Note: the PDK is modified. The flow below ran on ASAP7 with modified .lib files, in which the cells' delays, pin capacitances and power were randomly rescaled. The results are therefore not those of the original ASAP7. The other PDK files (.lef, .gds, wire RC) are unchanged.

--- config.mk ---
export PLATFORM = asap7
export DESIGN_NAME = exe_mem_stage
export DESIGN_NICKNAME = d
export VERILOG_FILES = /design/src/rtl/exe_mem_stage.sv
export SDC_FILE = /design/constraint.sdc
export NUM_CORES = 1
export LEC_CHECK = 0
export BUFFER_PORTS_ARGS = -buffer_cell BUFx4_ASAP7_75t_R
export CELL_PAD_IN_SITES_DETAIL_PLACEMENT = 0
export CELL_PAD_IN_SITES_GLOBAL_PLACEMENT = 2
export CORE_MARGIN = 1.2
export CORE_UTILIZATION = 27
export CORNER = TC
export DETAILED_ROUTE_END_ITERATION = 12
export PLACE_DENSITY = 0.78
export SLEW_MARGIN = 20
export SYNTH_ARGS = -nofsm -noshare
export SYNTH_HDL_FRONTEND = slang
export SYNTH_SLANG_ARGS = --single-unit
export TC_NLDM_LIB_FILES = /design/modified/asap7sc7p5t_AO_RVT_TT_nldm_211120.lib /design/modified/asap7sc7p5t_INVBUF_RVT_TT_nldm_220122.lib /design/modified/asap7sc7p5t_OA_RVT_TT_nldm_211120.lib /design/modified/asap7sc7p5t_SIMPLE_RVT_TT_nldm_211120.lib /design/modified/asap7sc7p5t_SEQ_RVT_TT_nldm_220123.lib
--- constraint.sdc ---
# times in ps, capacitances in fF
create_clock -name clk -period 320 [get_ports clk]
set_input_delay 0 -clock clk [delete_from_list [all_inputs] [get_ports clk]]
set_output_delay 0 -clock clk [all_outputs]
set_load 2 [all_outputs]
--- src/rtl/exe_mem_stage.sv ---
// EXE/MEM pipeline register with committed status-flag register (SR).
// Optional instruction counter enabled by defining EXE_MEM_PERF_CNT_EN.
module exe_mem_stage (
   input  logic        clk,
   input  logic        rst,
   input  logic        stall,
   input  logic        flush,
   input  logic        valid_in,
   input  logic        WB_EN_in,
   input  logic        MEM_R_EN_in,
   input  logic        MEM_W_EN_in,
   input  logic        S_in,
   input  logic [3:0]  Dest_in,
   input  logic [31:0] ALU_result_in,
   input  logic [31:0] Val_Rm_in,
   input  logic [3:0]  status_in,
   output logic        valid_out,
   output logic        WB_EN,
   output logic        MEM_R_EN,
   output logic        MEM_W_EN,
   output logic [3:0]  Dest,
   output logic [31:0] ALU_result,
   output logic [31:0] Val_Rm,
   output logic [3:0]  SR
`ifdef EXE_MEM_PERF_CNT_EN
   ,
   output logic [31:0] inst_count
`endif
);

   logic accept;
   logic advance;

   assign accept  = ~stall & valid_in & ~flush;
   assign advance = ~stall;

   // Control bits are gated by accept so a killed slot becomes a bubble.
   always_ff @(posedge clk or posedge rst) begin
      if (rst) begin
         valid_out  <= 1'b0;
         WB_EN      <= 1'b0;
         MEM_R_EN   <= 1'b0;
         MEM_W_EN   <= 1'b0;
         Dest       <= '0;
         ALU_result <= '0;
         Val_Rm     <= '0;
      end else if (advance) begin
         valid_out  <= accept;
         WB_EN      <= WB_EN_in & accept;
         MEM_R_EN   <= MEM_R_EN_in & accept;
         MEM_W_EN   <= MEM_W_EN_in & accept;
         Dest       <= Dest_in;
         ALU_result <= ALU_result_in;
         Val_Rm     <= Val_Rm_in;
      end
   end

   // SR is registered only; it feeds the ALU carry-in so no bypass path.
   always_ff @(posedge clk or posedge rst) begin
      if (rst) begin
         SR <= '0;
      end else if (accept && S_in) begin
         SR <= status_in;
      end
   end

`ifdef EXE_MEM_PERF_CNT_EN
   always_ff @(posedge clk or posedge rst) begin
      if (rst) begin
         inst_count <= '0;
      end else if (accept) begin
         inst_count <= inst_count + 32'd1;
      end
   end
`endif

endmodule

--- asap7_excerpts/config.mk ---
# Excerpt of asap7/config.mk
# The design's config.mk overrides what is set with ?=.
export DONT_USE_CELLS          = *x1p*_ASAP7* *xp*_ASAP7*
export DONT_USE_CELLS          += SDF* ICG*
export IO_PLACER_H             ?= M4
export IO_PLACER_V             ?= M5
export PLACE_DENSITY ?= 0.60
export MIN_ROUTING_LAYER       ?= M2
export MIN_CLK_ROUTING_LAYER   ?= M4
export MAX_ROUTING_LAYER       ?= M7
--- asap7_excerpts/tech.lef ---
# Excerpt of asap7/lef/asap7_tech_1x_201209.lef
LAYER M1
  TYPE ROUTING ;
  DIRECTION VERTICAL ;
  PITCH 0.036 ;
  WIDTH 0.018 ;
END M1
LAYER M2
  TYPE ROUTING ;
  DIRECTION HORIZONTAL ;
  WIDTH 0.018 ;
  PITCH 0.045 0.036 ;
END M2
LAYER M3
  TYPE ROUTING ;
  DIRECTION VERTICAL ;
  PITCH 0.036 ;
  WIDTH 0.018 ;
END M3
LAYER M4
  TYPE ROUTING ;
  DIRECTION HORIZONTAL ;
  PITCH 0.048 ;
  WIDTH 0.024 ;
END M4
LAYER M5
  TYPE ROUTING ;
  DIRECTION VERTICAL ;
  PITCH 0.048 ;
  WIDTH 0.024 ;
END M5
LAYER M6
  TYPE ROUTING ;
  DIRECTION HORIZONTAL ;
  PITCH 0.064 ;
  WIDTH 0.032 ;
END M6
LAYER M7
  TYPE ROUTING ;
  DIRECTION VERTICAL ;
  PITCH 0.064 ;
  WIDTH 0.032 ;
  TYPE ROUTING ;
  DIRECTION VERTICAL ;
END M7
# Excerpt of asap7/lef/asap7sc7p5t_28_R_1x_220121a.lef
SITE asap7sc7p5t
  CLASS CORE ;
  SIZE 0.054 BY 0.270 ;
END asap7sc7p5t
--- asap7_excerpts/setRC.tcl ---
# Excerpt of asap7/setRC.tcl
# kohm/um and fF/um, for estimates until the routed wires are extracted.
set_layer_rc -layer M2 -resistance 4.62311E-02 -capacitance 1.84542E-01
set_layer_rc -layer M3 -resistance 3.63251E-02 -capacitance 1.53955E-01
set_layer_rc -layer M4 -resistance 2.03083E-02 -capacitance 1.89434E-01
set_layer_rc -layer M5 -resistance 1.93005E-02 -capacitance 1.71593E-01
set_layer_rc -layer M6 -resistance 1.18619E-02 -capacitance 1.76146E-01
set_layer_rc -layer M7 -resistance 1.25311E-02 -capacitance 1.47030E-01
set_wire_rc -signal -resistance 3.23151E-02 -capacitance 1.73323E-01
set_wire_rc -clock -resistance 5.13971E-02 -capacitance 1.44549E-01
--- asap7_excerpts/modified/cells.lib ---
/* Modified .lib (not the original ASAP7 values) */
/* An excerpt, not the whole library; the values are the modified ones that the flow read. It holds,
   for a selection of cell families, the type with the most instances after synthesis of the first
   run. Some cells of the worst setup path after synthesis of the first run are included. Some of
   that path's arcs have their delay table, with only the index points near the path's slews and
   loads. The other tables are samples, cut to their first index points. All files have the units
   and conditions of the first. Other cells, attributes and tables are omitted. */
/* /design/modified/asap7sc7p5t_AO_RVT_TT_nldm_211120.lib (modified) */
library (asap7sc7p5t_AO_RVT_TT_nldm_211120) {
  delay_model : table_lookup;
  capacitive_load_unit (1,ff);
  leakage_power_unit : "1pW";
  time_unit : "1ps";
  voltage_unit : "1V";
  input_threshold_pct_fall : 50;
  input_threshold_pct_rise : 50;
  nom_voltage : 0.7;
  output_threshold_pct_fall : 50;
  output_threshold_pct_rise : 50;
  slew_lower_threshold_pct_fall : 10;
  slew_lower_threshold_pct_rise : 10;
  slew_upper_threshold_pct_fall : 90;
  slew_upper_threshold_pct_rise : 90;
  lu_table_template (delay_template_7x7_x1) {
    variable_1 : input_net_transition;
    variable_2 : total_output_net_capacitance;
  }
  power_lut_template (power_template_7x7_x1) {
    variable_1 : input_transition_time;
    variable_2 : total_output_net_capacitance;
  }
  cell (AO21x1_ASAP7_75t_R) {
    area : 0.08748;
    leakage_power () {
      value : 173.506;
    }
    pin (Y) {
      direction : output;
      function : "(A1 * A2) + (B)";
      max_capacitance : 46.08;
      timing () {
        related_pin : "A1";
        timing_sense : positive_unate;
        timing_type : combinational;
        cell_rise (delay_template_7x7_x1) {
          index_1 ("5, 10, 20");
          index_2 ("0.72, 1.44");
          values ( \
            "14.8091, 17.7157", \
            "15.7931, 18.6983", \
            "17.6006, 20.5089" \
          );
        }
      }
      internal_power () {
        related_pin : "B";
        when : "(!A1 * !A2)";
        rise_power (power_template_7x7_x1) {
          index_1 ("5, 10, 20");
          index_2 ("0.72, 1.44, 2.88");
          values ( \
            "0.113201, 0.117741, 0.121458", \
            "0.108541, 0.112825, 0.116679", \
            "0.103976, 0.107587, 0.11245" \
          );
        }
      }
    }
    pin (A1) {
      direction : input;
      capacitance : 0.761754;
    }
    pin (A2) {
      direction : input;
      capacitance : 0.780927;
    }
    pin (B) {
      direction : input;
      capacitance : 0.78191;
    }
  }
}
/* /design/modified/asap7sc7p5t_INVBUF_RVT_TT_nldm_220122.lib (modified) */
library (asap7sc7p5t_INVBUF_RVT_TT_nldm_211120) {
  lu_table_template (delay_template_7x7_x1) {
    variable_1 : input_net_transition;
    variable_2 : total_output_net_capacitance;
  }
  cell (BUFx2_ASAP7_75t_R) {
    area : 0.0729;
    leakage_power () {
      value : 271.488;
    }
    pin (Y) {
      direction : output;
      function : "A";
      max_capacitance : 92.16;
      timing () {
        related_pin : "A";
        timing_sense : positive_unate;
        timing_type : combinational;
        cell_rise (delay_template_7x7_x1) {
          index_1 ("5, 10");
          index_2 ("1.44, 2.88, 5.76");
          values ( \
            "21.5953, 25.8233, 33.4423", \
            "23.8621, 28.0014, 35.7599" \
          );
        }
      }
    }
    pin (A) {
      direction : input;
      capacitance : 0.534279;
    }
  }
  cell (INVx1_ASAP7_75t_R) {
    area : 0.04374;
    leakage_power () {
      value : 63.9485;
    }
    pin (Y) {
      direction : output;
      function : "!A";
      max_capacitance : 46.08;
      timing () {
        related_pin : "A";
        timing_sense : negative_unate;
        timing_type : combinational;
        cell_rise (delay_template_7x7_x1) {
          index_1 ("10, 20");
          index_2 ("1.44, 2.88");
          values ( \
            "13.5906, 20.2561", \
            "17.8643, 24.7626" \
          );
        }
      }
    }
    pin (A) {
      direction : input;
      capacitance : 0.700519;
    }
  }
}
/* /design/modified/asap7sc7p5t_OA_RVT_TT_nldm_211120.lib (modified) */
library (asap7sc7p5t_OA_RVT_TT_nldm_211120) {
  lu_table_template (delay_template_7x7_x1) {
    variable_1 : input_net_transition;
    variable_2 : total_output_net_capacitance;
  }
  cell (OA21x2_ASAP7_75t_R) {
    area : 0.10206;
    leakage_power () {
      value : 353.866;
    }
    pin (Y) {
      direction : output;
      function : "(A1 * B) + (A2 * B)";
      max_capacitance : 92.16;
      timing () {
        related_pin : "A1";
        timing_sense : positive_unate;
        timing_type : combinational;
        cell_rise (delay_template_7x7_x1) {
          index_1 ("10, 20, 40");
          index_2 ("1.44, 2.88");
          values ( \
            "29.3171, 34.095", \
            "33.6086, 38.314", \
            "40.8469, 45.654" \
          );
        }
      }
    }
    pin (A1) {
      direction : input;
      capacitance : 0.643433;
    }
    pin (A2) {
      direction : input;
      capacitance : 0.678474;
    }
    pin (B) {
      direction : input;
      capacitance : 0.664279;
    }
  }
}
/* /design/modified/asap7sc7p5t_SIMPLE_RVT_TT_nldm_211120.lib (modified) */
library (asap7sc7p5t_SIMPLE_RVT_TT_nldm_211120) {
  lu_table_template (delay_template_7x7_x1) {
    variable_1 : input_net_transition;
    variable_2 : total_output_net_capacitance;
  }
  power_lut_template (power_template_7x7_x1) {
    variable_1 : input_transition_time;
    variable_2 : total_output_net_capacitance;
  }
  cell (AND2x2_ASAP7_75t_R) {
    area : 0.08748;
    leakage_power () {
      value : 185.735;
    }
    pin (Y) {
      direction : output;
      function : "(A * B)";
      max_capacitance : 92.16;
      timing () {
        related_pin : "A";
        timing_sense : positive_unate;
        timing_type : combinational;
        cell_rise (delay_template_7x7_x1) {
          index_1 ("5, 10, 20");
          index_2 ("1.44, 2.88");
          values ( \
            "16.2859, 19.289", \
            "17.3011, 20.2952", \
            "19.2359, 22.2248" \
          );
        }
      }
      internal_power () {
        related_pin : "B";
        rise_power (power_template_7x7_x1) {
          index_1 ("5, 10, 20");
          index_2 ("1.44, 2.88");
          values ( \
            "0.168093, 0.175703", \
            "0.164846, 0.172373", \
            "0.158998, 0.163366" \
          );
        }
      }
    }
    pin (A) {
      direction : input;
      capacitance : 0.536492;
    }
    pin (B) {
      direction : input;
      capacitance : 0.584217;
    }
  }
  cell (OR5x1_ASAP7_75t_R) {
    area : 0.11664;
    leakage_power () {
      value : 172.85;
    }
    pin (Y) {
      direction : output;
      function : "(A) + (B) + (C) + (D) + (E)";
      max_capacitance : 46.08;
      timing () {
        related_pin : "A";
        timing_sense : positive_unate;
        timing_type : combinational;
        cell_rise (delay_template_7x7_x1) {
          index_1 ("5, 10");
          index_2 ("0.72, 1.44");
          values ( \
            "13.0676, 15.6246", \
            "14.4356, 16.9724" \
          );
        }
      }
    }
    pin (A) {
      direction : input;
      capacitance : 0.754325;
    }
    pin (B) {
      direction : input;
      capacitance : 0.685714;
    }
    pin (C) {
      direction : input;
      capacitance : 0.683289;
    }
    pin (D) {
      direction : input;
      capacitance : 0.684209;
    }
    pin (E) {
      direction : input;
      capacitance : 0.738678;
    }
  }
  cell (TIEHIx1_ASAP7_75t_R) {
    area : 0.04374;
    leakage_power () {
      value : 1.63091;
    }
    pin (H) {
      direction : output;
      function : "1";
    }
  }
}
/* /design/modified/asap7sc7p5t_SEQ_RVT_TT_nldm_220123.lib (modified) */
library (asap7sc7p5t_SEQ_RVT_TT_nldm_220123) {
  lu_table_template (delay_template_7x7) {
    variable_1 : input_net_transition;
    variable_2 : total_output_net_capacitance;
  }
  power_lut_template (passive_power_template_7x1) {
    variable_1 : input_transition_time;
  }
  cell (DFFASRHQNx1_ASAP7_75t_R) {
    area : 0.37908;
    leakage_power () {
      value : 479.001;
    }
    pin (QN) {
      direction : output;
      function : "IQN";
      max_capacitance : 46.08;
      timing () {
        related_pin : "CLK";
        timing_sense : non_unate;
        timing_type : rising_edge;
        cell_fall (delay_template_7x7) {
          index_1 ("5, 10");
          index_2 ("0.72, 1.44");
          values ( \
            "49.1773, 54.645", \
            "50.7861, 56.2664" \
          );
        }
      }
    }
    pin (CLK) {
      direction : input;
      capacitance : 0.64343;
      internal_power () {
        when : "(!D * !RESETN * !SETN * !QN)";
        rise_power (passive_power_template_7x1) {
          index_1 ("5, 10, 20");
          values ( \
            "0.352458, 0.348623, 0.342181" \
          );
        }
      }
    }
    pin (D) {
      direction : input;
      capacitance : 0.780734;
    }
    pin (RESETN) {
      direction : input;
      capacitance : 1.02831;
    }
    pin (SETN) {
      direction : input;
      capacitance : 1.50044;
    }
    ff (IQN,IQNN) {
      clear : "!SETN";
      clocked_on : "CLK";
      next_state : "!D";
      preset : "!RESETN";
    }
  }
}
# results with the modified .lib
==> Word level (Yosys, flattened, before mapping) <==
Index checks and enable logic that the tools add are counted.
{ "word_totals": {"reg_bits": 76, "latchBits": 0, "mem_bits_rw": 0, "romBits": 0, "inputBits": 81, "out_inout_bits": 76, "word_cells": 16, "n_memories": 0} }
{ "classes": {"add_sub_neg": 0, "n_mul": 0, "n_div": 0, "n_lt_le_gt_ge": 0, "eq_ne": 0, "n_shift": 0, "n_mux": 0, "n_bitwise": 7, "n_reduce_logical": 1} }
{ "ops": {"columns": ["operator", "n"], "rows": [
  ["$and 1x1->1", 5],
  ["$not 1->1", 2],
  ["$logic_and 1x1->1", 1]
]} }

==> Depth between registers and ports, before layout <==
Gate-level depths: netlist of the first run.
{ "logic_depth": {"ltp_word": 4, "depth_mapped": 4, "ltp_nobuf": 3} }

==> Worst setup path before layout of the first run <==
No wires, ideal clock.
{ "synth_timing": {"kind": "reg2reg", "start": "register, netlist name SR[0]", "end": "register SR[0]", "setup_time_ps": 20.5, "arrival_ps": 106.6, "required_time_ps": 299.5, "setup_slack_ps": 192.9, "path_stages_with_launch": 3, "path_buffers": 0, "period_less_slack_ps": 127.1, "cell_sequence": "DFFASRHQNx1 > INVx1 > OA21x2"} }
{ "synth_lines": {"columns": ["element", "line_no", "text"], "rows": [
  ["end signal: assignment", "63", "SR <= status_in;"],
  ["end: declaration", "24", "output logic [3:0] SR"]
]} }

==> Worst setup path after layout of the first run <==
{ "layout_timing": {"start": "register ALU_result[6]", "end": "output ALU_result[6]"} }
{ "layout_lines": {"columns": ["element", "line_no", "text"], "rows": [
  ["start: declaration", "22", "output logic [31:0] ALU_result,"],
  ["start signal: assignment", "53", "ALU_result <= ALU_result_in;"]
]} }
No word-level cell between the ends.

==> Use of the excerpt's cells after synthesis of the first run <==
{ "synth_cells_by_type": {"columns": ["lib_cell", "n", "total_area_um2"], "rows": [
  ["INVx1", 80, 3.499],
  ["DFFASRHQNx1", 76, 28.810],
  ["AO21x1", 71, 6.211],
  ["AND2x2", 68, 5.949],
  ["BUFx2", 9, 0.656],
  ["OR5x1", 4, 0.467],
  ["OA21x2", 4, 0.408],
  ["TIEHIx1", 1, 0.044],
  ["other types (6)", 13, 1.487],
  ["all cells", 326, 47.531]
]} }

==> Cell delays on the worst setup path before layout of the first run <==
No wires, ideal clock.
{ "synth_launch": {"kind": "reg2reg", "launch_clk_at_ps": 0.0} }
{ "synth_arcs": {"columns": ["lib_cell", "pins", "edge_in_out", "input_slew_ps", "load_fF", "arc_delay_ps"], "rows": [
  ["DFFASRHQNx1", "CLK->QN", "rise->fall", 0.0, 0.70, 47.4],
  ["INVx1", "A->Y", "fall->rise", 19.8, 2.63, 23.5],
  ["OA21x2", "A1->Y", "rise->rise", 31.7, 0.78, 35.7]
]} }
{ "synth_path_end": {"arrival_ps": 106.6, "required_time_ps": 299.5, "setup_slack_ps": 192.9} }

# results with the modified .lib
==> results of run 1 <==
-- logic make-up after synthesis --
family                 count (synthesis)
buffers and inverters                 96
AND/OR/NAND/NOR                       77
AO/OA/AOI/OAI                         76
flip-flops                            76
other                                  1
-- area by class of cell --
class,count,share of cell area (%)
Timing Repair Buffer,405,38.98
Sequential cell,76,32.72
Multi-Input combinational cell,153,15.48
Inverter,81,4.090
Tie cell,76,3.775
Tap cell,96,3.179
Clock buffer,11,1.308
Clock inverter,5,0.4637
-- routing by layer --
metal	wire, um	vias to the layer above	share of wire (%)
M4	139	87	10
M1	-	1857	-
M3	599	252	45
M6	0	0	0
M5	79	0	6.0
M2	507	2410	38
M7	0	-	0
-- synth_stat cells --
master,count
INVx3_ASAP7_75t_R,1
DFFASRHQNx1_ASAP7_75t_R,76
AND2x2_ASAP7_75t_R,68
AND4x1_ASAP7_75t_R,4
AND3x1_ASAP7_75t_R,1
AO21x1_ASAP7_75t_R,71
TIEHIx1_ASAP7_75t_R,1
AO21x2_ASAP7_75t_R,1
BUFx2_ASAP7_75t_R,9
BUFx6f_ASAP7_75t_R,5
OR5x1_ASAP7_75t_R,4
OA21x2_ASAP7_75t_R,4
INVx1_ASAP7_75t_R,80
BUFx3_ASAP7_75t_R,1
-- state kept, by name, indices dropped and copies added, names as in the netlist --
| name | count |
|---|---|
| MEM_W_EN | 1 |
| valid_out | 1 |
| Val_Rm | 32 |
| WB_EN | 1 |
| Dest | 4 |
| ALU_result | 32 |
| SR | 4 |
| MEM_R_EN | 1 |
-- stage by stage --
step | cell area, sq um | util (%) | power (uW) | cells | hold WS (ps)
2_1_floorplan | 50.83 | - | 449.3 | 401 | 6.441
3_3_place_gp | 68.70 | 40.23 | 521.2 | 643 | 36.81
3_5_place_dp | 68.70 | 40.23 | 521.8 | 643 | 36.88
4_1_cts | 80.10 | 46.91 | 727.6 | 794 | -61.31
5_1_grt | 88.05 | 51.56 | 770.7 | 903 | 0.5451
6_report | 88.05 | 51.56 | 743.8 | 903 | 6.194
-- where the power goes --
group	total (uW)	switching (uW)	internal [uW]
logic	227	104	123
clock network	182	126	56.4
registers	335	8.48	326
-- path summary, 6_finish.rpt --
kind                            slack, ps       endpoint  cells after the start              from
worst max-delay path                  118  ALU_result[6]                      2     ALU_result[6]
worst min-delay path                    6  ALU_result[5]                      5  ALU_result_in[5]
worst max register to register        174  ALU_result[4]                      4     ALU_result[4]
worst min register to register         88       MEM_R_EN                      3          MEM_R_EN
max in group asynchronous             194      Val_Rm[5]                      7               rst
min in group asynchronous              19      Val_Rm[3]                      6               rst
-- worst max-delay path, stage by stage (launching register included) --
cell                     delay (ps)
DFFASRHQNx1_ASAP7_75t_R          60
INVx1_ASAP7_75t_R                19
BUFx4_ASAP7_75t_R                37
==> impl_metrics.json, run 1 <==
{
  "drtPass1Iterations": 3,
  "cts-root-to-sink-buffers": 2,
  "synth_simple_gate_area_share_pct": 14.54,
  "clock_tree.htree_level_count": 3,
  "worst-endpoint-arrival_ps": 202,
  "grt_start_max_net_pins": 77,
  "synth_largest_area_cell": "DFFASRHQNx1_ASAP7_75t_R",
  "yosys.area_share.xor_xnor_pct": 0,
  "largest_family_of_logic_cells_by_synthesized_area": "simple AND/OR/NAND/NOR gates",
  "max_cap_violations": 0,
  "max-slew-margin-rel_pct": 52.32,
  "peakVddDrop_uv": 2826,
  "initial_core_util_pct": 27.83,
  "worstPathRequired_ps": 320,
  "route.final.wire_length_um": 1327,
  "clock_tree_from_tritoncts": "done",
  "timing.setup.critical_path_class": "flip-flop to output port",
  "viasPerCell": 5.101,
  "setup_repair_after_global_routing_missed_its_margin": "no",
  "power.density_cell_area_nw_per_um2": 8447,
  "port-buffer-count": 156,
  "grt-busiest-layer": "M2",
  "count_of_mapped_cells_out_of_synthesis": 326,
  "design.core.area_sq_um": 170.8,
  "syn_to_final_growth_pct": 85.24,
  "synth.top_cell.area_share_pct": 60.61,
  "route.detailed.drc": 0,
  "clock_latency_ps": 85,
  "status": "complete, no violations",
  "grt_use_m2_pct": 13.51,
  "vias": 4606,
  "ys_seq_area_share_pct": 60.61,
  "final.fill_count": 934,
  "path_max_fanout": 2,
  "tns_ps": 0,
  "post-dp-hpwl_um": 894.8,
  "post_cts_resize_count": 0,
  "area_enclosed_by_the_die_boundary_sq_um": 245.5,
  "multi_input_combinational_cell_area_sq_um": 13.63,
  "final-hold-violation-count": 0,
  "drive_gt1_share_pct": 61.46,
  "routabilityCongestion": 0.5350,
  "synthAdderAreaFrac_pct": 0,
  "worst_pin_slew_ps": 152.6,
  "grt-ovfl-total": 0,
  "globalRoutem4Util_pct": 3.834,
  "commonest_cells_after_routing_fill_and_taps_aside": "BUFx2_ASAP7_75t_R (244), BUFx4_ASAP7_75t_R (165), INVx1_ASAP7_75t_R (79)",
  "netlist_cell_types": 14,
  "leakage_uw": 0.1202,
  "numCtsBuffers": 9,
  "detail-route-antenna-nets": 0,
  "number_of_global_route_vias_before_repair": 4179,
  "drv_slew": 0,
  "post_synth_main_area_contributors": "DFFASRHQNx1_ASAP7_75t_R (61%), AO21x1_ASAP7_75t_R (13%), AND2x2_ASAP7_75t_R (13%), INVx1_ASAP7_75t_R (7.4%), BUFx6f_ASAP7_75t_R (1.5%)",
  "ys_seq_elements": 76,
  "crit_path_end_kind": "output port",
  "skew_ps": 0,
  "max_freq_mhz": 4951,
  "number_of_warning_messages_in_the_yosys_log": 1,
  "regArea_sq_um": 28.81,
  "start_kind": "flip-flop",
  "routedWlPerCell_um": 1.470,
  "fin_crit_ps": 202.0,
  "cts.reportedPaths.clkPinSlew_ps": 38,
  "placement_rows": 48,
  "cts_hold_repair.buffers": 135,
  "hp_class": "primary input to flip-flop",
  "timing.final.ws_setup_ps": 118.0,
  "tot_gr_track_use_pct": 6.480,
  "layout.cells.most_common": "BUFx2_ASAP7_75t_R",
  "dieWidth_um": 15.67,
  "io_pins": 157,
  "global_route_wire_length_before_repair_um": 2017,
  "finish.net_count": 883,
  "root_buffer": "BUFx4_ASAP7_75t_R",
  "die-height_um": 15.67,
  "total_setup_violations_reported_at_the_end_of_the_flow": 0,
  "period_share_pct": 63.12,
  "m3_usage_pct": 11.86,
  "post_synth.cell_area_avg_sq_um": 0.1458,
  "synth_compound_gate_area_share_pct": 14.14,
  "clkSinkCount": 76,
  "post_cts.repair.setup_buffers": 0,
  "diodes": 0,
  "starting_drt_drc_count": 78,
  "detailedPlace.worstSlack_ps": 127.6,
  "synth_area_sq_um": 47.53
}
No activity file was read; power rests on OpenSTA's default activity.
==> run 2: changes to the inputs <==
--- a/config.mk
+++ b/config.mk
@@ -9,10 +9,10 @@
 export CELL_PAD_IN_SITES_DETAIL_PLACEMENT = 0
 export CELL_PAD_IN_SITES_GLOBAL_PLACEMENT = 2
 export CORE_MARGIN = 1.2
-export CORE_UTILIZATION = 27
+export CORE_UTILIZATION = 30
 export CORNER = TC
 export DETAILED_ROUTE_END_ITERATION = 12
-export PLACE_DENSITY = 0.78
+export PLACE_DENSITY = 0.82
 export SLEW_MARGIN = 20
 export SYNTH_ARGS = -nofsm -noshare
 export SYNTH_HDL_FRONTEND = slang
==> constraint.sdc (replaced) <==
# times in ps, capacitances in fF
create_clock -name clk -period 200 [get_ports clk]
set_input_delay 0 -clock clk [delete_from_list [all_inputs] [get_ports clk]]
set_output_delay 0 -clock clk [all_outputs]
set_load 2 [all_outputs]
# results with the modified .lib
==> run 2 against run 1 <==
Clock power increased by 53%. Critical endpoint is now ALU_result[27]. Total power increased by 69%. First-iteration DRC count decreased by 47%. Utilization increased by 10 points. Critical path type unchanged. Flip-flop and latch count unchanged.
==> impl_metrics.json, run 2 (synthesis gave the netlist of run 1 again) <==
{
  "status": "complete, no violations",
  "number_of_global_route_vias_before_repair": 4298,
  "leakage_uw": 0.1440,
  "crit_path_end_kind": "output port",
  "clock_tree.htree_level_count": 3,
  "cts.reportedPaths.clkPinSlew_ps": 37,
  "dieWidth_um": 14.99,
  "total_setup_violations_reported_at_the_end_of_the_flow": 0,
  "clock_latency_ps": 85,
  "finish.net_count": 927,
  "power_frac_comb_pct": 34.1,
  "syn_to_final_growth_pct": 101.7,
  "area_enclosed_by_the_die_boundary_sq_um": 224.6,
  "power.clock.fraction_pct": 22.3,
  "clkSinkCount": 76,
  "diodes": 0,
  "global_route_wire_length_before_repair_um": 2056,
  "hp_class": "primary input to flip-flop",
  "design.core.area_sq_um": 155.6,
  "viasPerCell": 5.106,
  "placement_rows": 46,
  "switchingPower_uw": 407.9,
  "fin_crit_ps": 193.3,
  "timing.final.ws_setup_ps": 6.737,
  "timing.setup.critical_path_class": "flip-flop to output port",
  "worstPathRequired_ps": 200,
  "vias": 4815,
  "setup_repair_after_global_routing_missed_its_margin": "yes",
  "drv_slew": 0,
  "final_cells": 943,
  "drive_gt1_share_pct": 71.56,
  "worst_hold_slack_ps": 6.266,
  "tns_ps": 0,
  "initial_core_util_pct": 30.55,
  "routabilityCongestion": 0.5512,
  "port-buffer-count": 156,
  "detailedPlace.worstSlack_ps": 34.81,
  "largest_registers": "ALU_result: 32 flops, Val_Rm: 32 flops",
  "start_kind": "flip-flop",
  "route.detailed.drc": 0,
  "commonest_cells_after_routing_fill_and_taps_aside": "BUFx2_ASAP7_75t_R (241), BUFx4_ASAP7_75t_R (89), DFFASRHQNx1_ASAP7_75t_R (76), TIEHIx1_ASAP7_75t_R (76)",
  "path_max_fanout": 2,
  "skew_ps": 0,
  "max_freq_mhz": 5174,
  "numCtsBuffers": 9,
  "period_share_pct": 96.63,
  "layout.cells.most_common": "BUFx2_ASAP7_75t_R",
  "tot_gr_track_use_pct": 7.112,
  "max-slew-margin-rel_pct": 69.40,
  "worst_pin_slew_ps": 97.93,
  "root_buffer": "BUFx4_ASAP7_75t_R",
  "grt_start_max_net_pins": 77,
  "cts-root-to-sink-buffers": 2,
  "final.fill_count": 810,
  "worst-endpoint-arrival_ps": 193,
  "sw_frac_of_total_pct": 32.54,
  "final-hold-violation-count": 0,
  "route.final.wire_length_um": 1402,
  "detail-route-antenna-nets": 0,
  "numPlacedInstances": 644,
  "clock_tree_from_tritoncts": "done",
  "post-dp-hpwl_um": 890.5,
  "peakVddDrop_uv": 3892,
  "p_int_uw": 845.4,
  "io_pins": 157,
  "power.density_cell_area_nw_per_um2": 13070,
  "drtPass1Iterations": 3,
  "die-height_um": 14.99,
  "starting_drt_drc_count": 41,
  "routedWlPerCell_um": 1.487,
  "share_seq_of_total_power_pct": 43.6,
  "max_cap_violations": 0,
  "utilization_pct": 61.62,
  "grt-ovfl-total": 0
}
[run 2: worst paths after layout]
| kind | slack (ps) | start | depth (start not counted) | endpoint |
|---|---|---|---|---|
| setup / recovery | 7 | ALU_result[27] | 2 | ALU_result[27] |
| hold / removal | 6 | ALU_result_in[12] | 5 | ALU_result[12] |
| setup reg to reg | 13 | Val_Rm[17] | 6 | Val_Rm[17] |
| hold reg to reg | 102 | Val_Rm[27] | 4 | Val_Rm[27] |
| max in group asynchronous | 98 | rst | 6 | Val_Rm[24] |
| min in group asynchronous | 16 | rst | 5 | ALU_result[2] |
[run 2: layer usage]
metal / global-route usage (%) / wire (um) / up-vias
M1: - / - / 1945
M2: 15.03 / 507 / 2483
M3: 12.85 / 663 / 294
M4: 3.830 / 157 / 93
M5: 3.540 / 73 / 0
M6: 0 / 0 / 0
M7: 0 / 0 / -
[run 2: area by class of cell]
| type | count | area [sq um] | area share, % |
|---|---|---|---|
| clock inverters | 6 | 0.4520 | 0.4714 |
| repair buffers | 449 | 41.33 | 43.11 |
| well taps | 92 | 2.683 | 2.798 |
| tie cells | 76 | 3.324 | 3.467 |
| clock buffers | 10 | 1.035 | 1.080 |
| flip-flops and latches | 76 | 28.81 | 30.05 |
| inverters | 81 | 4.607 | 4.805 |
| multi-input cells | 153 | 13.63 | 14.22 |
[run 2: critical path: stages (launching register included)]
cell	delay (ps)
DFFASRHQNx1_ASAP7_75t_R	65
INVx2_ASAP7_75t_R	19
BUFx6f_ASAP7_75t_R	25
[run 2: per-stage QoR]
stage | area [sq um] | total power (uW)
2_1_floorplan | 50.83 | 718.9
3_3_place_gp | 69.60 | 838.0
3_5_place_dp | 69.60 | 838.4
4_1_cts | 83.67 | 1181
5_1_grt | 95.88 | 1298
6_report | 95.88 | 1253
[run 2: power groups by stage]
| stage | sequential (uW) | combinational (uW) | clock, uW |
|---|---|---|---|
| floorplan | 551 | 168 | 0 |
| global placement | 551 | 287 | 0 |
| detailed placement | 551 | 287 | 0 |
| CTS | 538 | 356 | 287 |
| global route | 548 | 449 | 301 |
| finish | 546 | 428 | 279 |
[run 2: repair_timing]
item,in CTS,in global routing
hold buffers,137,104
setup endpoints to repair,56,75
gates cloned,0,0
gates resized for setup,64,130
endpoints found under the hold margin,94,50
setup buffers,19,23
==> run 3: changes to the inputs <==
--- a/config.mk
+++ b/config.mk
@@ -8,6 +8,7 @@
 export BUFFER_PORTS_ARGS = -buffer_cell BUFx4_ASAP7_75t_R
 export CELL_PAD_IN_SITES_DETAIL_PLACEMENT = 0
 export CELL_PAD_IN_SITES_GLOBAL_PLACEMENT = 2
+export CORE_ASPECT_RATIO = 0.75
 export CORE_MARGIN = 1.2
 export CORE_UTILIZATION = 30
 export CORNER = TC
==> constraint.sdc (replaced) <==
# times in ps, capacitances in fF
create_clock -name clk -period 200 [get_ports clk]
set_input_delay 20 -clock clk [delete_from_list [all_inputs] [get_ports clk]]
set_output_delay 20 -clock clk [all_outputs]
set_load 2 [all_outputs]
# results with the modified .lib
==> run 3 against run 2 <==
The flow now finishes with violations (negative setup slack). Total power fell by 2.6%. Global-route usage up 0.28 points. First-iteration DRC count fell by 4.9%. Clock-buffer cell count is the same.
==> impl_metrics.json, run 3 (synthesis gave the netlist of run 1 again) <==
{
  "detailedPlace.worstSlack_ps": 19.56,
  "grt-ovfl-total": 0,
  "tot_gr_track_use_pct": 7.394,
  "path_buf_inv": 2,
  "global_route_wire_length_before_repair_um": 2143,
  "tns_ps": -572.5,
  "root_buffer": "BUFx4_ASAP7_75t_R",
  "diodes": 0,
  "syn_to_final_growth_pct": 93.16,
  "cp_cell_sequence": "INVx2 > BUFx6f",
  "initial_core_util_pct": 31.19,
  "failing_checks": "negative setup slack",
  "detail-route-antenna-nets": 0,
  "route.detailed.drc": 0,
  "peakVddDrop_uv": 4915,
  "numCtsBuffers": 9,
  "viasPerCell": 5.309,
  "clock_latency_ps": 83,
  "utilization_pct": 60.25,
  "max_cap_violations": 0,
  "dieWidth_um": 16.93,
  "drtPass1Iterations": 4,
  "critical_path.slowest_cell": "DFFASRHQNx1_ASAP7_75t_R",
  "period_share_pct": 105.3,
  "max_freq_mhz": 4750,
  "critical_path.max_stage_delay_ps": 64,
  "route.final.wire_length_um": 1377,
  "number_of_global_route_vias_before_repair": 4382,
  "hp_class": "primary input to async pin",
  "area_enclosed_by_the_die_boundary_sq_um": 225.2,
  "max-slew-margin-rel_pct": 53.92,
  "worstPathRequired_ps": 180,
  "die-height_um": 13.30,
  "layout.cells.most_common": "BUFx2_ASAP7_75t_R",
  "setup_repair_after_global_routing_missed_its_margin": "yes",
  "crit_path_end_kind": "output port",
  "drv_slew": 0,
  "worst_pin_slew_ps": 147.5,
  "start_kind": "flip-flop",
  "commonest_cells_after_routing_fill_and_taps_aside": "BUFx2_ASAP7_75t_R (167), BUFx4_ASAP7_75t_R (89), INVx2_ASAP7_75t_R (80)",
  "timing.rr.start": "WB_EN",
  "clkSinkCount": 76,
  "worst-endpoint-arrival_ps": 191,
  "leakage_uw": 0.1395,
  "worst_setup_path_startpoint": "ALU_result[6]",
  "timing.setup.critical_path_class": "flip-flop to output port",
  "total_setup_violations_reported_at_the_end_of_the_flow": 76,
  "cts-root-to-sink-buffers": 2,
  "status": "complete, but fails checks",
  "grt_start_max_net_pins": 77,
  "fin_crit_ps": 210.5,
  "finish.net_count": 863,
  "clock_tree.htree_level_count": 3,
  "io_pins": 157,
  "drive_gt1_share_pct": 70.10,
  "routedWlPerCell_um": 1.594,
  "path_max_fanout": 2,
  "worst_path_dominant_cell_family": "flip-flops",
  "skew_ps": 0,
  "clock_tree_from_tritoncts": "done",
  "final-hold-violation-count": 0,
  "routabilityCongestion": 0.5464,
  "largest_registers": "ALU_result: 32 flops, Val_Rm: 32 flops",
  "starting_drt_drc_count": 39,
  "power.density_cell_area_nw_per_um2": 13290,
  "worst_hold_slack_ps": 4.311,
  "port-buffer-count": 156,
  "cts.reportedPaths.clkPinSlew_ps": 34,
  "vias": 4587,
  "design.core.area_sq_um": 152.4,
  "placement_rows": 39,
  "timing.final.ws_setup_ps": -10.54,
  "post-dp-hpwl_um": 897.3
}
-- run 3: cell count changes in the layout (fill, tap and decap cells not counted), sizes merged --
cell | previous run | this run
BUF | 459 | 395
INV | 87 | 86
-- run 3: power breakdown --
| part | switching, uW | internal [uW] | leakage [uW] | total, uW |
|---|---|---|---|---|
| Clock | 185 | 78.3 | 0.00280 | 263 |
| Combinational | 179 | 230 | 0.115 | 410 |
| Sequential | 24.7 | 523 | 0.0218 | 547 |
-- run 3: timing repair --
action                                 CTS  global route
hold buffers                           136            31
gates resized for setup                228             0
setup buffers                           31            23
setup endpoints to repair               76            76
endpoints found under the hold margin  152            92
-- run 3: cell type report --
cell class | count | area, sq um
Fill cell | 763 | 60.58
Timing Repair Buffer | 385 | 37.72
Sequential cell | 76 | 28.81
Multi-Input combinational cell | 153 | 13.63
Inverter | 81 | 4.709
Tie cell | 76 | 3.324
Tap cell | 78 | 2.274
Clock buffer | 10 | 1.035
Clock inverter | 5 | 0.3062
-- run 3: final timing paths --
kind / to / slack [ps] / cells after the start
max in group asynchronous: ALU_result[26] / 136 / 4
min in group clk: ALU_result[23] / 7 / 4
worst max register to register: WB_EN / 27 / 5
worst max-delay path: ALU_result[6] / -11 / 2
worst min-delay path: Val_Rm[13] / 4 / 4
worst min register to register: ALU_result[1] / 81 / 3
-- run 3: per-layer routing --
metal | part of all wire [%] | global-route usage [%] | wire [um] | vias up
M1 | - | - | - | 1816
M2 | 39 | 16.65 | 532 | 2389
M3 | 43 | 12.78 | 595 | 303
M4 | 13 | 4.645 | 180 | 79
M5 | 4.9 | 2.797 | 68 | 0
M6 | 0 | 0 | 0 | 0
M7 | 0 | 0 | 0 | -
-- run 3: per-stage QoR --
stage	area (sq um)	total power, uW	cells
global route	91.81	1265	864
global placement	69.14	838.1	628
CTS	87.54	1204	810
finish	91.81	1220	864
detailed placement	69.14	838.6	628
floorplan	50.83	718.9	401
-- run 3: tightest hold or removal path, cell delays in order --
cell,delay [ps]
BUFx2_ASAP7_75t_R,20
BUFx4_ASAP7_75t_R,33
INVx3_ASAP7_75t_R,11
BUFx6f_ASAP7_75t_R,39
